## src/rtl/axi_block_writer.sv

```systemverilog
// AXI4 write-burst master: loads one cache line and writes it out as a single INCR burst, low word first.
// Optional B-response error flag enabled by defining AXI_WRITER_BRESP_CHECK_EN.
//
// state | meaning
// IDLE  | waiting for i_start; o_done pulses here after a completed burst
// ADDR  | presenting the burst address on AW
// DATA  | shifting the line out on W, one word per handshake
// RESP  | waiting for the write response on B
module axi_block_writer #(
  parameter int AXI_ADDR_WIDTH = 32,
  parameter int AXI_DATA_WIDTH = 32,
  parameter int BLOCK_WIDTH    = 512
) (
  input  logic                        i_clk,
  input  logic                        i_arst,
  input  logic                        i_start,
  input  logic [AXI_ADDR_WIDTH-1:0]   i_addr,
  input  logic [BLOCK_WIDTH-1:0]      i_data_block,
  output logic                        o_busy,
  output logic                        o_done,
  output logic                        o_error,
  output logic                        o_awvalid,
  output logic [AXI_ADDR_WIDTH-1:0]   o_awaddr,
  output logic [7:0]                  o_awlen,
  output logic [2:0]                  o_awsize,
  output logic [1:0]                  o_awburst,
  input  logic                        i_awready,
  output logic                        o_wvalid,
  output logic [AXI_DATA_WIDTH-1:0]   o_wdata,
  output logic [AXI_DATA_WIDTH/8-1:0] o_wstrb,
  output logic                        o_wlast,
  input  logic                        i_wready,
  input  logic                        i_bvalid,
  input  logic [1:0]                  i_bresp,
  output logic                        o_bready
);

  localparam int BEATS    = BLOCK_WIDTH / AXI_DATA_WIDTH;
  localparam int CNT_W    = (BEATS > 1) ? $clog2(BEATS) : 1;
  localparam int ADDR_LSB = $clog2(BLOCK_WIDTH / 8);
  localparam int SIZE     = $clog2(AXI_DATA_WIDTH / 8);
  localparam logic [CNT_W-1:0] LAST_BEAT = CNT_W'(BEATS - 1);
  localparam logic [AXI_ADDR_WIDTH-1:0] ADDR_MASK =
    ~((AXI_ADDR_WIDTH'(1) << ADDR_LSB) - AXI_ADDR_WIDTH'(1));

  typedef enum logic [1:0] {IDLE, ADDR, DATA, RESP} state_t;

  state_t                    state_q;
  logic [BLOCK_WIDTH-1:0]    buf_q;
  logic [CNT_W-1:0]          cnt_q;
  logic [AXI_ADDR_WIDTH-1:0] addr_q;
  logic                      awvalid_q;
  logic                      wvalid_q;
  logic                      bready_q;
  logic                      done_q;
`ifdef AXI_WRITER_BRESP_CHECK_EN
  logic                      error_q;
`endif

  // Valids are only ever cleared on their own handshake, so payloads stay stable while stalled.
  always_ff @(posedge i_clk or posedge i_arst) begin
    if (i_arst) begin
      state_q   <= IDLE;
      buf_q     <= '0;
      cnt_q     <= '0;
      addr_q    <= '0;
      awvalid_q <= 1'b0;
      wvalid_q  <= 1'b0;
      bready_q  <= 1'b0;
      done_q    <= 1'b0;
`ifdef AXI_WRITER_BRESP_CHECK_EN
      error_q   <= 1'b0;
`endif
    end else begin
      done_q <= 1'b0;
      case (state_q)
        IDLE: begin
          if (i_start) begin
            buf_q     <= i_data_block;
            addr_q    <= i_addr & ADDR_MASK;
            awvalid_q <= 1'b1;
            state_q   <= ADDR;
`ifdef AXI_WRITER_BRESP_CHECK_EN
            error_q   <= 1'b0;
`endif
          end
        end
        ADDR: begin
          if (i_awready) begin
            awvalid_q <= 1'b0;
            wvalid_q  <= 1'b1;
            state_q   <= DATA;
          end
        end
        DATA: begin
          if (i_wready) begin
            buf_q <= buf_q >> AXI_DATA_WIDTH;
            if (cnt_q == LAST_BEAT) begin
              cnt_q    <= '0;
              wvalid_q <= 1'b0;
              bready_q <= 1'b1;
              state_q  <= RESP;
            end else begin
              cnt_q <= cnt_q + 1'b1;
            end
          end
        end
        RESP: begin
          if (i_bvalid) begin
            bready_q <= 1'b0;
            done_q   <= 1'b1;
            state_q  <= IDLE;
`ifdef AXI_WRITER_BRESP_CHECK_EN
            if (i_bresp != 2'b00) error_q <= 1'b1;
`endif
          end
        end
        default: state_q <= IDLE;
      endcase
    end
  end

  assign o_busy    = (state_q != IDLE);
  assign o_done    = done_q;
  assign o_awvalid = awvalid_q;
  assign o_awaddr  = addr_q;
  // Fixed AW fields are gated so that every output reads zero out of reset.
  assign o_awlen   = awvalid_q ? 8'(BEATS - 1) : 8'd0;
  assign o_awsize  = awvalid_q ? 3'(SIZE) : 3'd0;
  assign o_awburst = awvalid_q ? 2'b01 : 2'b00;
  assign o_wvalid  = wvalid_q;
  assign o_wdata   = buf_q[AXI_DATA_WIDTH-1:0];
  assign o_wstrb   = {(AXI_DATA_WIDTH/8){wvalid_q}};
  assign o_wlast   = wvalid_q && (cnt_q == LAST_BEAT);
  assign o_bready  = bready_q;

`ifdef AXI_WRITER_BRESP_CHECK_EN
  assign o_error = error_q;
`else
  logic unused_bresp;
  assign unused_bresp = ^i_bresp;
  assign o_error      = 1'b0;
`endif

endmodule

```

## config.mk

```make
export PLATFORM = ihp-sg13g2
export DESIGN_NAME = axi_block_writer
export DESIGN_NICKNAME = d
export VERILOG_FILES = /design/src/rtl/axi_block_writer.sv
export SDC_FILE = /design/constraint.sdc
export NUM_CORES = 1
export LEC_CHECK = 0
export BUFFER_PORTS_ARGS = -buffer_cell sg13g2_buf_2
export CAP_MARGIN = 20
export CORE_ASPECT_RATIO = 0.7
export CORE_MARGIN = 24
export CORE_UTILIZATION = 45
export CTS_BUF_LIST = sg13g2_buf_2
export DETAILED_ROUTE_END_ITERATION = 8
export HOLD_SLACK_MARGIN = 0.15
export PLACE_DENSITY = 0.69
export SKIP_LAST_GASP = 1
export SYNTH_ARGS = -nofsm -noshare
export SYNTH_HDL_FRONTEND = slang
export SYNTH_SLANG_ARGS = --single-unit
```

## constraint.sdc

```tcl
create_clock -name i_clk -period 11.8 [get_ports i_clk]
set_input_delay 1.18 -clock i_clk [delete_from_list [all_inputs] [get_ports i_clk]]
set_output_delay 1.18 -clock i_clk [all_outputs]
set_load 0.01 [all_outputs]
```

# == Word-level counts from Yosys, hierarchy flattened ==
# Cells that the tools add are included.
# Widths: inputs -> output; s select.
# classes
addsub,1
eq_ne,9
muxes,26
reduce_logical,14
# op_table
operator,count
$mux 512,2
$pmux 512 s2,1
$mux 2,6
$mux 1,11
$ne 2x2->1 const B,5
$reduce_bool 2->1,5
$mux 4,2
$pmux 2 s4,1
$reduce_and 4->1,2
$pmux 1 s2,3
$reduce_and 3->1,2
$reduce_and 5->1,1
$add 4x1->4 const B,1
$eq 2x2->1 const B,2
$eq 4x4->1 const B,1
$reduce_and 2->1,2
$eq 2x1->1 const B,1
$logic_not 2->1,1
$logic_and 1x1->1,1
# word_totals
ff_bits,548
wordCells,58

# == Longest topological paths before layout ==
# Gate-level depths: netlist of the first run.
# depth
depth_word,4
ltp_mapped,8
depth_no_buf,3

# == Least setup slack after synthesis of the first run ==
# Ideal clock, no wire load.
# synth_timing
kind,input to register
start,input port i_start
end,register buf_q[225]
setup_time_ns,0.122
arrival_time_ns,1.857
required_time_ns,11.678
setup_slack_ns,9.821
path_stages,8
path_buffers,5
cell_sequence,buf_8 > nand2b_2 > a21oi_2 > buf_8 > buf_16 > buf_16 > buf_16 > mux2_1
# synth_via
elab_chain_len,2
# synth_rtl
element,line,source
"start, declared",16,"input logic i_start,"
$ne 2x2->1 (no line),-,
$reduce_and 3->1 (no line),-,
"end signal, assigned",79,buf_q <= i_data_block;
"end signal, assigned",97,buf_q <= buf_q >> AXI_DATA_WIDTH;
"end, declared",49,logic [BLOCK_WIDTH-1:0] buf_q;
# No other way between the ends.
# A chain may end at the register's enable or synchronous reset.

# == Final worst setup path of the first run ==
# layout_timing
start,input port i_wready
end,register buf_q[212]
# layout_via
elab_chain_len,2
# layout_rtl
element,line,source
"start, declared",32,"input logic i_wready,"
$ne 2x2->1 (no line),-,
$reduce_and 3->1 (no line),-,
# No other way between the ends.

==> impl_metrics.tcl, run 1 <==
set metrics [dict create \
    status "finished, violations left" \
    violations "max-fanout violations" \
    hold_path.class "reg2reg" \
    r2r-start "state_q[1]" \
    fin_nets 3287 \
    fin_worst_hold_slack_ns 0.301 \
    synth-simple-area-share 0.00975 \
    peakVddDrop_mv 1.08 \
    reg2reg_to "buf_q[212]" \
    final_cell_mix "986 x mux2_1, 794 x buf_2, 548 x dfrbpq_1" \
    drv_fanout 1 \
    endpoint "buf_q[212]" \
    setup_violations 0 \
    core_area_um2 110000 \
    grt.metal2_usage 0.240 \
    ys_warn_count 1 \
    die_area_um2 146000 \
    ctsResizeCount 0 \
    clock_latency_ns 0.70 \
    fin_util 0.504 \
    antenna_cells 0 \
    synth_compound_area_frac 0.00779 \
    globalRoutemetal4Util 0 \
    power_mw 7.56 \
    dpl.hpwl_mm 87.3 \
    grt_first_pass_wirelength_mm 152 \
    synthToLayoutAreaGrowth_pct 10.8 \
    ys_seq_area_frac 0.536 \
    die_h_um 327 \
    clkTransAtPathRegs_ns 0.06 \
    drive_above_1_share 0.289 \
    cts_buffers 172 \
    synth_comb_area_leader "multiplexers" \
    cts-hold-fix-buffers 0 \
    rr_worst_depth 13 \
    cts_tree "done" \
    period_share 0.270 \
    grt_pass1_vias 19300 \
    slew_violations 0 \
    drt_iter0_drc 718 \
    netlist_area_um2 50000 \
    rsz0062_at_grt "false" \
    worst_pin_slew_ns 0.323 \
    criticalPathCategory "in2reg" \
    reg2reg_slack_ns 8.77 \
    yosys-mux-area-fraction 0.357 \
    avgSynthCellArea_um2 27.0 \
    drtPass1Iterations 5 \
    yosysUniqueCellTypes 26 \
    fp.dieW_um 447 \
    num_vias 16800 \
    grtUsageTotal 0.0917 \
    hp-start "buf_q[498]" \
    synth-xor-area-share 0.00116 \
    drv_cap 0 \
    finalInstanceArea_um2 55400 \
    cts_root_buf "buf_2" \
    fin_worst_skew_ns 0.0558 \
    rows 73 \
    leakagePower_nw 3780 \
    io_buffers 617 \
    htreeDepth 5 \
    crit_arrival_ns 3.73 \
    wl_per_cell_um 38.0 \
    ant_nets 0 \
    slew-limit-headroom 0.871 \
    vias_per_cell 6.02 \
    cts_buffer_depth 4 \
    final.fill_count 5969 \
    top_usage_layer "Metal2" \
    start_util 0.455 \
    overflow 0 \
    gp_congestion 0.581 \
    cts_setup_buffers 0 \
    end_kind "flip-flop" \
    synth-seq-cells 548 \
    p_per_area_nw_per_um2 136 \
    mostFrequentLayoutCell "mux2_1" \
    drc 0 \
    detail_route.wirelength_mm 106 \
    start_kind "input pin" \
    nWellTaps 0 \
    antenna_found_initial 1 \
    hold_violations 0 \
    worst_ep_required_time_ns 12.35 \
    syn-instance-count 1855 \
    grt_use_metal3 0.137 \
    clock_sinks 548 \
    min_period_ns 3.18 \
    tns_ns 0 \
    placed_area_um2 53500 \
    grt_max_degree 17 \
    path_max_fanout 8 \
    cp-startpoint "i_wready" \
    fmax_mhz 314 \
    io_pins 640 \
]
flip-flops by register name, indices dropped and copies added, names as in the netlist:
name / count
buf_q: 512
o_awaddr: 26
cnt_q: 4
state_q: 2
o_awvalid: 1
o_bready: 1
o_done: 1
o_wvalid: 1
kinds of logic (layout without fill, tap and decap cells):
family / after synthesis / in the layout
AND/OR/NAND/NOR: 52 / 52
AO/OA/AOI/OAI: 41 / 41
XOR/XNOR: 4 / 4
multiplexers: 986 / 986
flip-flops: 548 / 548
buffers and inverters: 223 / 1153
other: 1 / 14
per-stage QoR:
| stage | instances | setup WS [ns] |
|---|---|---|
| finish | 2798 | 8.62 |
| global route | 2798 | 8.44 |
| CTS | 2798 | 8.65 |
| detailed placement | 2561 | 7.90 |
| global placement | 2561 | 7.96 |
| floorplan | 1868 | 1.21 |
worst min-delay path by stage:
| stage | to | slack [ns] | depth (start not counted) |
|---|---|---|---|
| 2_1_floorplan | cnt_q[3] | 0.27 | 1 |
| 3_3_place_gp | cnt_q[2] | 0.28 | 1 |
| 3_5_place_dp | cnt_q[3] | 0.28 | 1 |
| 4_1_cts | cnt_q[3] | 0.30 | 1 |
| 5_1_grt | buf_q[494] | 0.31 | 2 |
| 6_report | buf_q[498] | 0.30 | 2 |
power by group:
part / switching [mW] / internal (mW) / total (mW)
clock network: 0.474 / 0.314 / 0.791
logic: 0.943 / 1.67 / 2.61
registers: 0.332 / 3.83 / 4.16
final cells by class:
cell class                      count  area [um2]  share of cell area
Multi-Input combinational cell   1083       18800               0.340
Clock buffer                      177        1610              0.0290
Tie cell                           14         102             0.00183
Timing Repair Buffer              880        7510               0.135
Inverter                           36         196             0.00354
Clock inverter                     60         350             0.00632
Sequential cell                   548       26800               0.484
cell usage after synthesis:
| cell | count | area [um2] |
|---|---|---|
| mux2_1 | 986 | 17900 |
| inv_1 | 36 | 196 |
| o21ai_1 | 34 | 308 |
| buf_4 | 2 | 29.0 |
| nand3b_1 | 1 | 12.7 |
| buf_1 | 61 | 443 |
| and3_1 | 1 | 12.7 |
| nand3_1 | 34 | 308 |
| a221oi_1 | 1 | 14.5 |
| buf_16 | 39 | 1770 |
| nor2_2 | 1 | 10.9 |
| nand2_1 | 1 | 7.26 |
| nand2b_2 | 2 | 29.0 |
| a21oi_2 | 1 | 14.5 |
| nor2_1 | 5 | 36.3 |
| nand4_1 | 2 | 21.8 |
| nor2b_1 | 3 | 27.2 |
| nand2_2 | 2 | 21.8 |
| a21o_1 | 2 | 25.4 |
| a21oi_1 | 3 | 27.2 |
| buf_2 | 5 | 45.4 |
| tielo | 1 | 7.26 |
| xnor2_1 | 3 | 43.5 |
| xor2_1 | 1 | 14.5 |
| dfrbpq_1 | 548 | 26800 |
| buf_8 | 80 | 1890 |
metal layers:
layer	part of all wire	routed length, um
Metal3	0.41	43200
Metal2	0.58	61900
Metal4	0.012	1230
Metal5	0	0
worst max-delay path, stage by stage:
cell and delay [ns]:
buf_2 0.07, nand2_2 0.06, a21oi_2 0.08, buf_1 0.20, buf_1 0.25, buf_1 0.26, buf_1 0.25, buf_1 0.24
buf_1 0.24, buf_1 0.23, buf_1 0.20, buf_1 0.24, mux2_1 0.22
No activity file was read; power rests on OpenSTA's default activity.
==> run 2: changes to the inputs <==
==> constraint.sdc (replaced) <==
create_clock -name i_clk -period 3.2 [get_ports i_clk]
set_input_delay 0.32 -clock i_clk [delete_from_list [all_inputs] [get_ports i_clk]]
set_output_delay 0.32 -clock i_clk [all_outputs]
set_load 0.01 [all_outputs]
==> impl_metrics.tcl, run 2 (synthesis gave the netlist of run 1 again) <==
set metrics [dict create \
    r2r-start "state_q[1]" \
    end_kind "output port" \
    status "finished, violations left" \
    worst_slack_ns 1.36 \
    cts_tree "done" \
    cp-startpoint "state_q[1]" \
    multi_input_area_um2 18800 \
    seq_area_um2 26800 \
    start_util 0.455 \
    cts_setup_buffers 0 \
    ant_nets 0 \
    clkTransAtPathRegs_ns 0.07 \
    worst_pin_slew_ns 0.300 \
    crit_arrival_ns 1.52 \
    fin_util 0.595 \
    path_max_fanout 8 \
    antenna_cells 0 \
    dpl.hpwl_mm 88.7 \
    grt_pass1_vias 22400 \
    wl_per_cell_um 37.9 \
    io_pins 640 \
    hold_violations 0 \
    mostFrequentLayoutCell "mux2_1" \
    p_per_area_nw_per_um2 442 \
    regMostFlops "buf_q" \
    num_vias 20700 \
    final.fill_count 4985 \
    grt_max_degree 17 \
    fin_worst_skew_ns 0.0604 \
    worst_ep_required_time_ns 2.88 \
    grt_use_metal3 0.150 \
    drv_cap 0 \
    hp-start "i_data_block[493]" \
    fp.dieW_um 447 \
    fmax_mhz 543 \
    drt_iter0_drc 1335 \
    rows 73 \
    slew_violations 0 \
    peakVddDrop_mv 6.49 \
    final_cells 3412 \
    violations "max-fanout violations" \
    detail_route.wirelength_mm 129 \
    clock_latency_ns 0.66 \
    final_cell_mix "986 x mux2_1, 805 x buf_2, 596 x dlygate4sd3_1" \
    cts_buffer_depth 4 \
    grtUsageTotal 0.109 \
    tns_ns 0 \
    grt.metal2_usage 0.290 \
    drive_above_1_share 0.240 \
    slew-limit-headroom 0.880 \
    die_area_um2 146000 \
    overflow 0 \
    hold_path.class "in2reg" \
    cts_root_buf "buf_2" \
    start_kind "flip-flop" \
    synthToLayoutAreaGrowth_pct 30.6 \
    rsz0062_at_grt "false" \
    clock_sinks 548 \
    cts_buffers 174 \
    min_period_ns 1.84 \
    vias_per_cell 6.08 \
    setup_violations 0 \
    criticalPathCategory "reg2out" \
    io_buffers 617 \
    gp_congestion 0.586 \
    top_usage_layer "Metal2" \
    antenna_found_initial 1 \
    die_h_um 327 \
    drtPass1Iterations 5 \
    drc 0 \
    placedCellCount 2578 \
    drv_fanout 1 \
    fin_nets 3902 \
    htreeDepth 5 \
    leakagePower_nw 3440 \
    grt_first_pass_wirelength_mm 182 \
    period_share 0.575 \
    globalRoutemetal4Util 0.00988 \
    core_area_um2 110000 \
    nWellTaps 0 \
    pre_cts_ws_ns 1.29 \
    largest_register_ff_count 512 \
]
==> run 2: final cells by class <==
class | instances | share of cell area
sequential | 548 | 0.411
multi-input combinational | 1083 | 0.288
timing repair buffer | 1493 | 0.267
clock buffer | 177 | 0.0246
clock inverter | 61 | 0.00525
inverter | 36 | 0.00308
tie | 14 | 0.00155
==> run 2: repair_timing <==
item,in CTS,in global routing
hold buffers,558,38
endpoints found under the hold margin,564,38
resized for setup,0,0
==> run 2: path summary, 6_finish.rpt <==
kind | end | slack [ns] | cells after the start
max | o_busy | 1.36 | 5
min | buf_q[493] | 0.28 | 4
max in group asynchronous | buf_q[13] | 1.71 | 8
min reg2reg | cnt_q[3] | 0.31 | 1
max reg2reg | buf_q[492] | 1.37 | 7
min in group asynchronous | buf_q[128] | 0.35 | 3
==> run 2: worst max-delay path, cell delays in order, from the launching register on <==
cell and delay, ns:
dfrbpq_1 0.22, buf_1 0.16, nor2_2 0.13, buf_1 0.22, inv_1 0.09, buf_2 0.10
==> run 2: where the power goes <==
group / internal (mW) / switching, mW
Combinational: 6.66 / 3.85
Sequential: 14.1 / 1.33
Clock: 1.15 / 1.82
Total: 21.9 / 6.99
==> run 2: per-layer routing <==
| metal | wire length, um | vias up |
|---|---|---|
| Metal4 | 7280 | 15 |
| Metal5 | 53 | - |
| Metal3 | 48500 | 727 |
| Metal2 | 73600 | 9933 |
| Metal1 | - | 10100 |
==> run 2: metrics by stage <==
| stage | hold WS [ns] | cell area [um2] | power, mW |
|---|---|---|---|
| floorplan | 0.266 | 50100 | 24.9 |
| global placement | 0.284 | 53700 | 25.0 |
| detailed placement | 0.290 | 53700 | 25.3 |
| CTS | 0.156 | 64700 | 28.6 |
| global route | 0.146 | 65400 | 30.3 |
| finish | 0.279 | 65400 | 28.9 |
==> run 3: changes to the inputs <==
==> constraint.sdc (replaced) <==
create_clock -name i_clk -period 1.7 [get_ports i_clk]
set_input_delay 0.17 -clock i_clk [delete_from_list [all_inputs] [get_ports i_clk]]
set_output_delay 0.17 -clock i_clk [all_outputs]
set_load 0.01 [all_outputs]
==> impl_metrics.tcl, run 3 (synthesis gave the netlist of run 1 again) <==
set metrics [dict create \
    worst_ep_required_time_ns 2.24 \
    slowest_stage "dlygate4sd3_1" \
    htreeDepth 5 \
    reg2reg_slack_ns -0.01 \
    grt_first_pass_wirelength_mm 184 \
    drv_cap 0 \
    clock_sinks 548 \
    routed-wl-metal3_mm 54.5 \
    fin_worst_skew_ns 0.0641 \
    die_area_um2 146000 \
    crit_arrival_ns 2.26 \
    placed_area_um2 54600 \
    hp-start "i_data_block[429]" \
    overflow 0 \
    cts_buffers 171 \
    synthToLayoutAreaGrowth_pct 48.9 \
    drive_above_1_share 0.229 \
    pre_cts_ws_ns 0.139 \
    cp_cell_sequence "dlygate4sd3_1 > dlygate4sd3_1 > buf_2 > nand2_2 > a21oi_2 > buf_8 > buf_4 > buf_2 > buf_2 > o21ai_1 > dlygate4sd3_1" \
    die_h_um 327 \
    grtUsageTotal 0.110 \
    start_kind "input pin" \
    wl_per_cell_um 39.5 \
    fmax_mhz 581 \
    leakagePower_nw 3100 \
    final_cells 3956 \
    slew-limit-headroom 0.876 \
    end_kind "flip-flop" \
    setup_violations 2 \
    worst_slack_ns -0.0224 \
    fin_util 0.678 \
    io_buffers 617 \
    grt_pass1_vias 22700 \
    worst_pin_slew_ns 0.311 \
    rows 73 \
    antenna_cells 0 \
    mostFrequentLayoutCell "dlygate4sd3_1" \
    cts_buffer_depth 4 \
    io_pins 640 \
    num_vias 24700 \
    fin_nets 4459 \
    slew_violations 0 \
    start_util 0.455 \
    gp_congestion 0.583 \
    vias_per_cell 6.25 \
    final.fill_count 4202 \
    drtPass1Iterations 5 \
    drc 0 \
    drt_iter0_drc 2068 \
    final_cell_mix "1104 x dlygate4sd3_1, 986 x mux2_1, 850 x buf_2" \
    criticalPathCategory "in2reg" \
    fp.dieW_um 447 \
    cts_root_buf "buf_2" \
    rsz0062_at_grt "true" \
    largest_register_ff_count 512 \
    status "finished, violations left" \
    power_mw 57.9 \
    hold_end "buf_q[429]" \
    critPathMaxStageDelay_ns 0.39 \
    clkTransAtPathRegs_ns 0.07 \
    peakVddDrop_mv 21.3 \
    rr_worst_depth 8 \
    violations "max-fanout violations, negative setup slack" \
    dpl.hpwl_mm 91.0 \
    p_per_area_nw_per_um2 776 \
    hold_violations 0 \
    grt_max_degree 17 \
    drv_fanout 1 \
    worstHoldPathCells 4 \
    cts_tree "done" \
    hold_path.class "in2reg" \
    nWellTaps 0 \
    finalInstanceArea_um2 74500 \
    drt-metal2-wl_mm 88.3 \
    antenna_found_initial 1 \
    period_share 1.01 \
    core_area_um2 110000 \
    ant_nets 0 \
    clock_latency_ns 0.66 \
    detail_route.wirelength_mm 156 \
    reg2reg_to "buf_q[484]" \
    placedCellCount 2626 \
    regMostFlops "buf_q" \
    min_period_ns 1.72 \
    metal4_length_mm 13.6 \
    path_max_fanout 8 \
    r2r-start "state_q[1]" \
]
run 3: layer usage:
layer	share of wire	up-vias	track usage
Metal1	-	11200	-
Metal2	0.56	12200	0.295
Metal3	0.35	1393	0.154
Metal4	0.087	21	0.00434
Metal5	0.00039	-	0.000161
run 3: worst max-delay path: cells and delay by family:
family	cells	cell delay [ns]
AOI/OAI and AO/OA	2	0.20
buffers and inverters	8	1.81
and+or+nand+nor	1	0.07
run 3: area by class of cell:
type                            count  area (um2)  area share
Sequential cell                   548       26800       0.360
Inverter                           36         210     0.00282
Timing Repair Buffer             2053       26700       0.358
Clock buffer                      177        1610      0.0215
Multi-Input combinational cell   1083       18800       0.253
Clock inverter                     45         256     0.00343
Tie cell                           14         102     0.00136
run 3: repair_timing:
action / in CTS / in global routing
setup buffers: 1 / 3
endpoints found under the hold margin: 671 / 465
pin swaps: 1 / 1
hold buffers: 572 / 534
resized for setup: 4 / 6
setup endpoints to repair: 1 / 16
run 3: how the worst max path moves through the flow:
stage                     cells after the start       start  slack (ns)          to
after CTS                                     6  state_q[1]       0.004      o_busy
after floorplan                               1      i_arst        0.12    buf_q[0]
final                                        11    i_wready       -0.02  buf_q[500]
after global placement                        6  state_q[0]        0.28   buf_q[95]
after detailed placement                      8  state_q[0]        0.14    buf_q[6]
after global routing                          8  state_q[1]       -0.09  buf_q[484]
run 3: power by group:
group | internal [mW] | total (mW) | switching (mW)
combinational | 14.3 | 22.7 | 8.41
clock | 2.15 | 5.81 | 3.66
sequential | 26.5 | 29.4 | 2.83
total | 43.0 | 57.9 | 14.9
run 3: stage by stage:
step | TNS [ns] | hold WS, ns
3_3_place_gp | 0 | 0.282
6_report | -0.0291 | 0.253
5_1_grt | -0.149 | 0.126
3_5_place_dp | 0 | 0.292
4_1_cts | 0 | -0.231
2_1_floorplan | 0 | 0.266
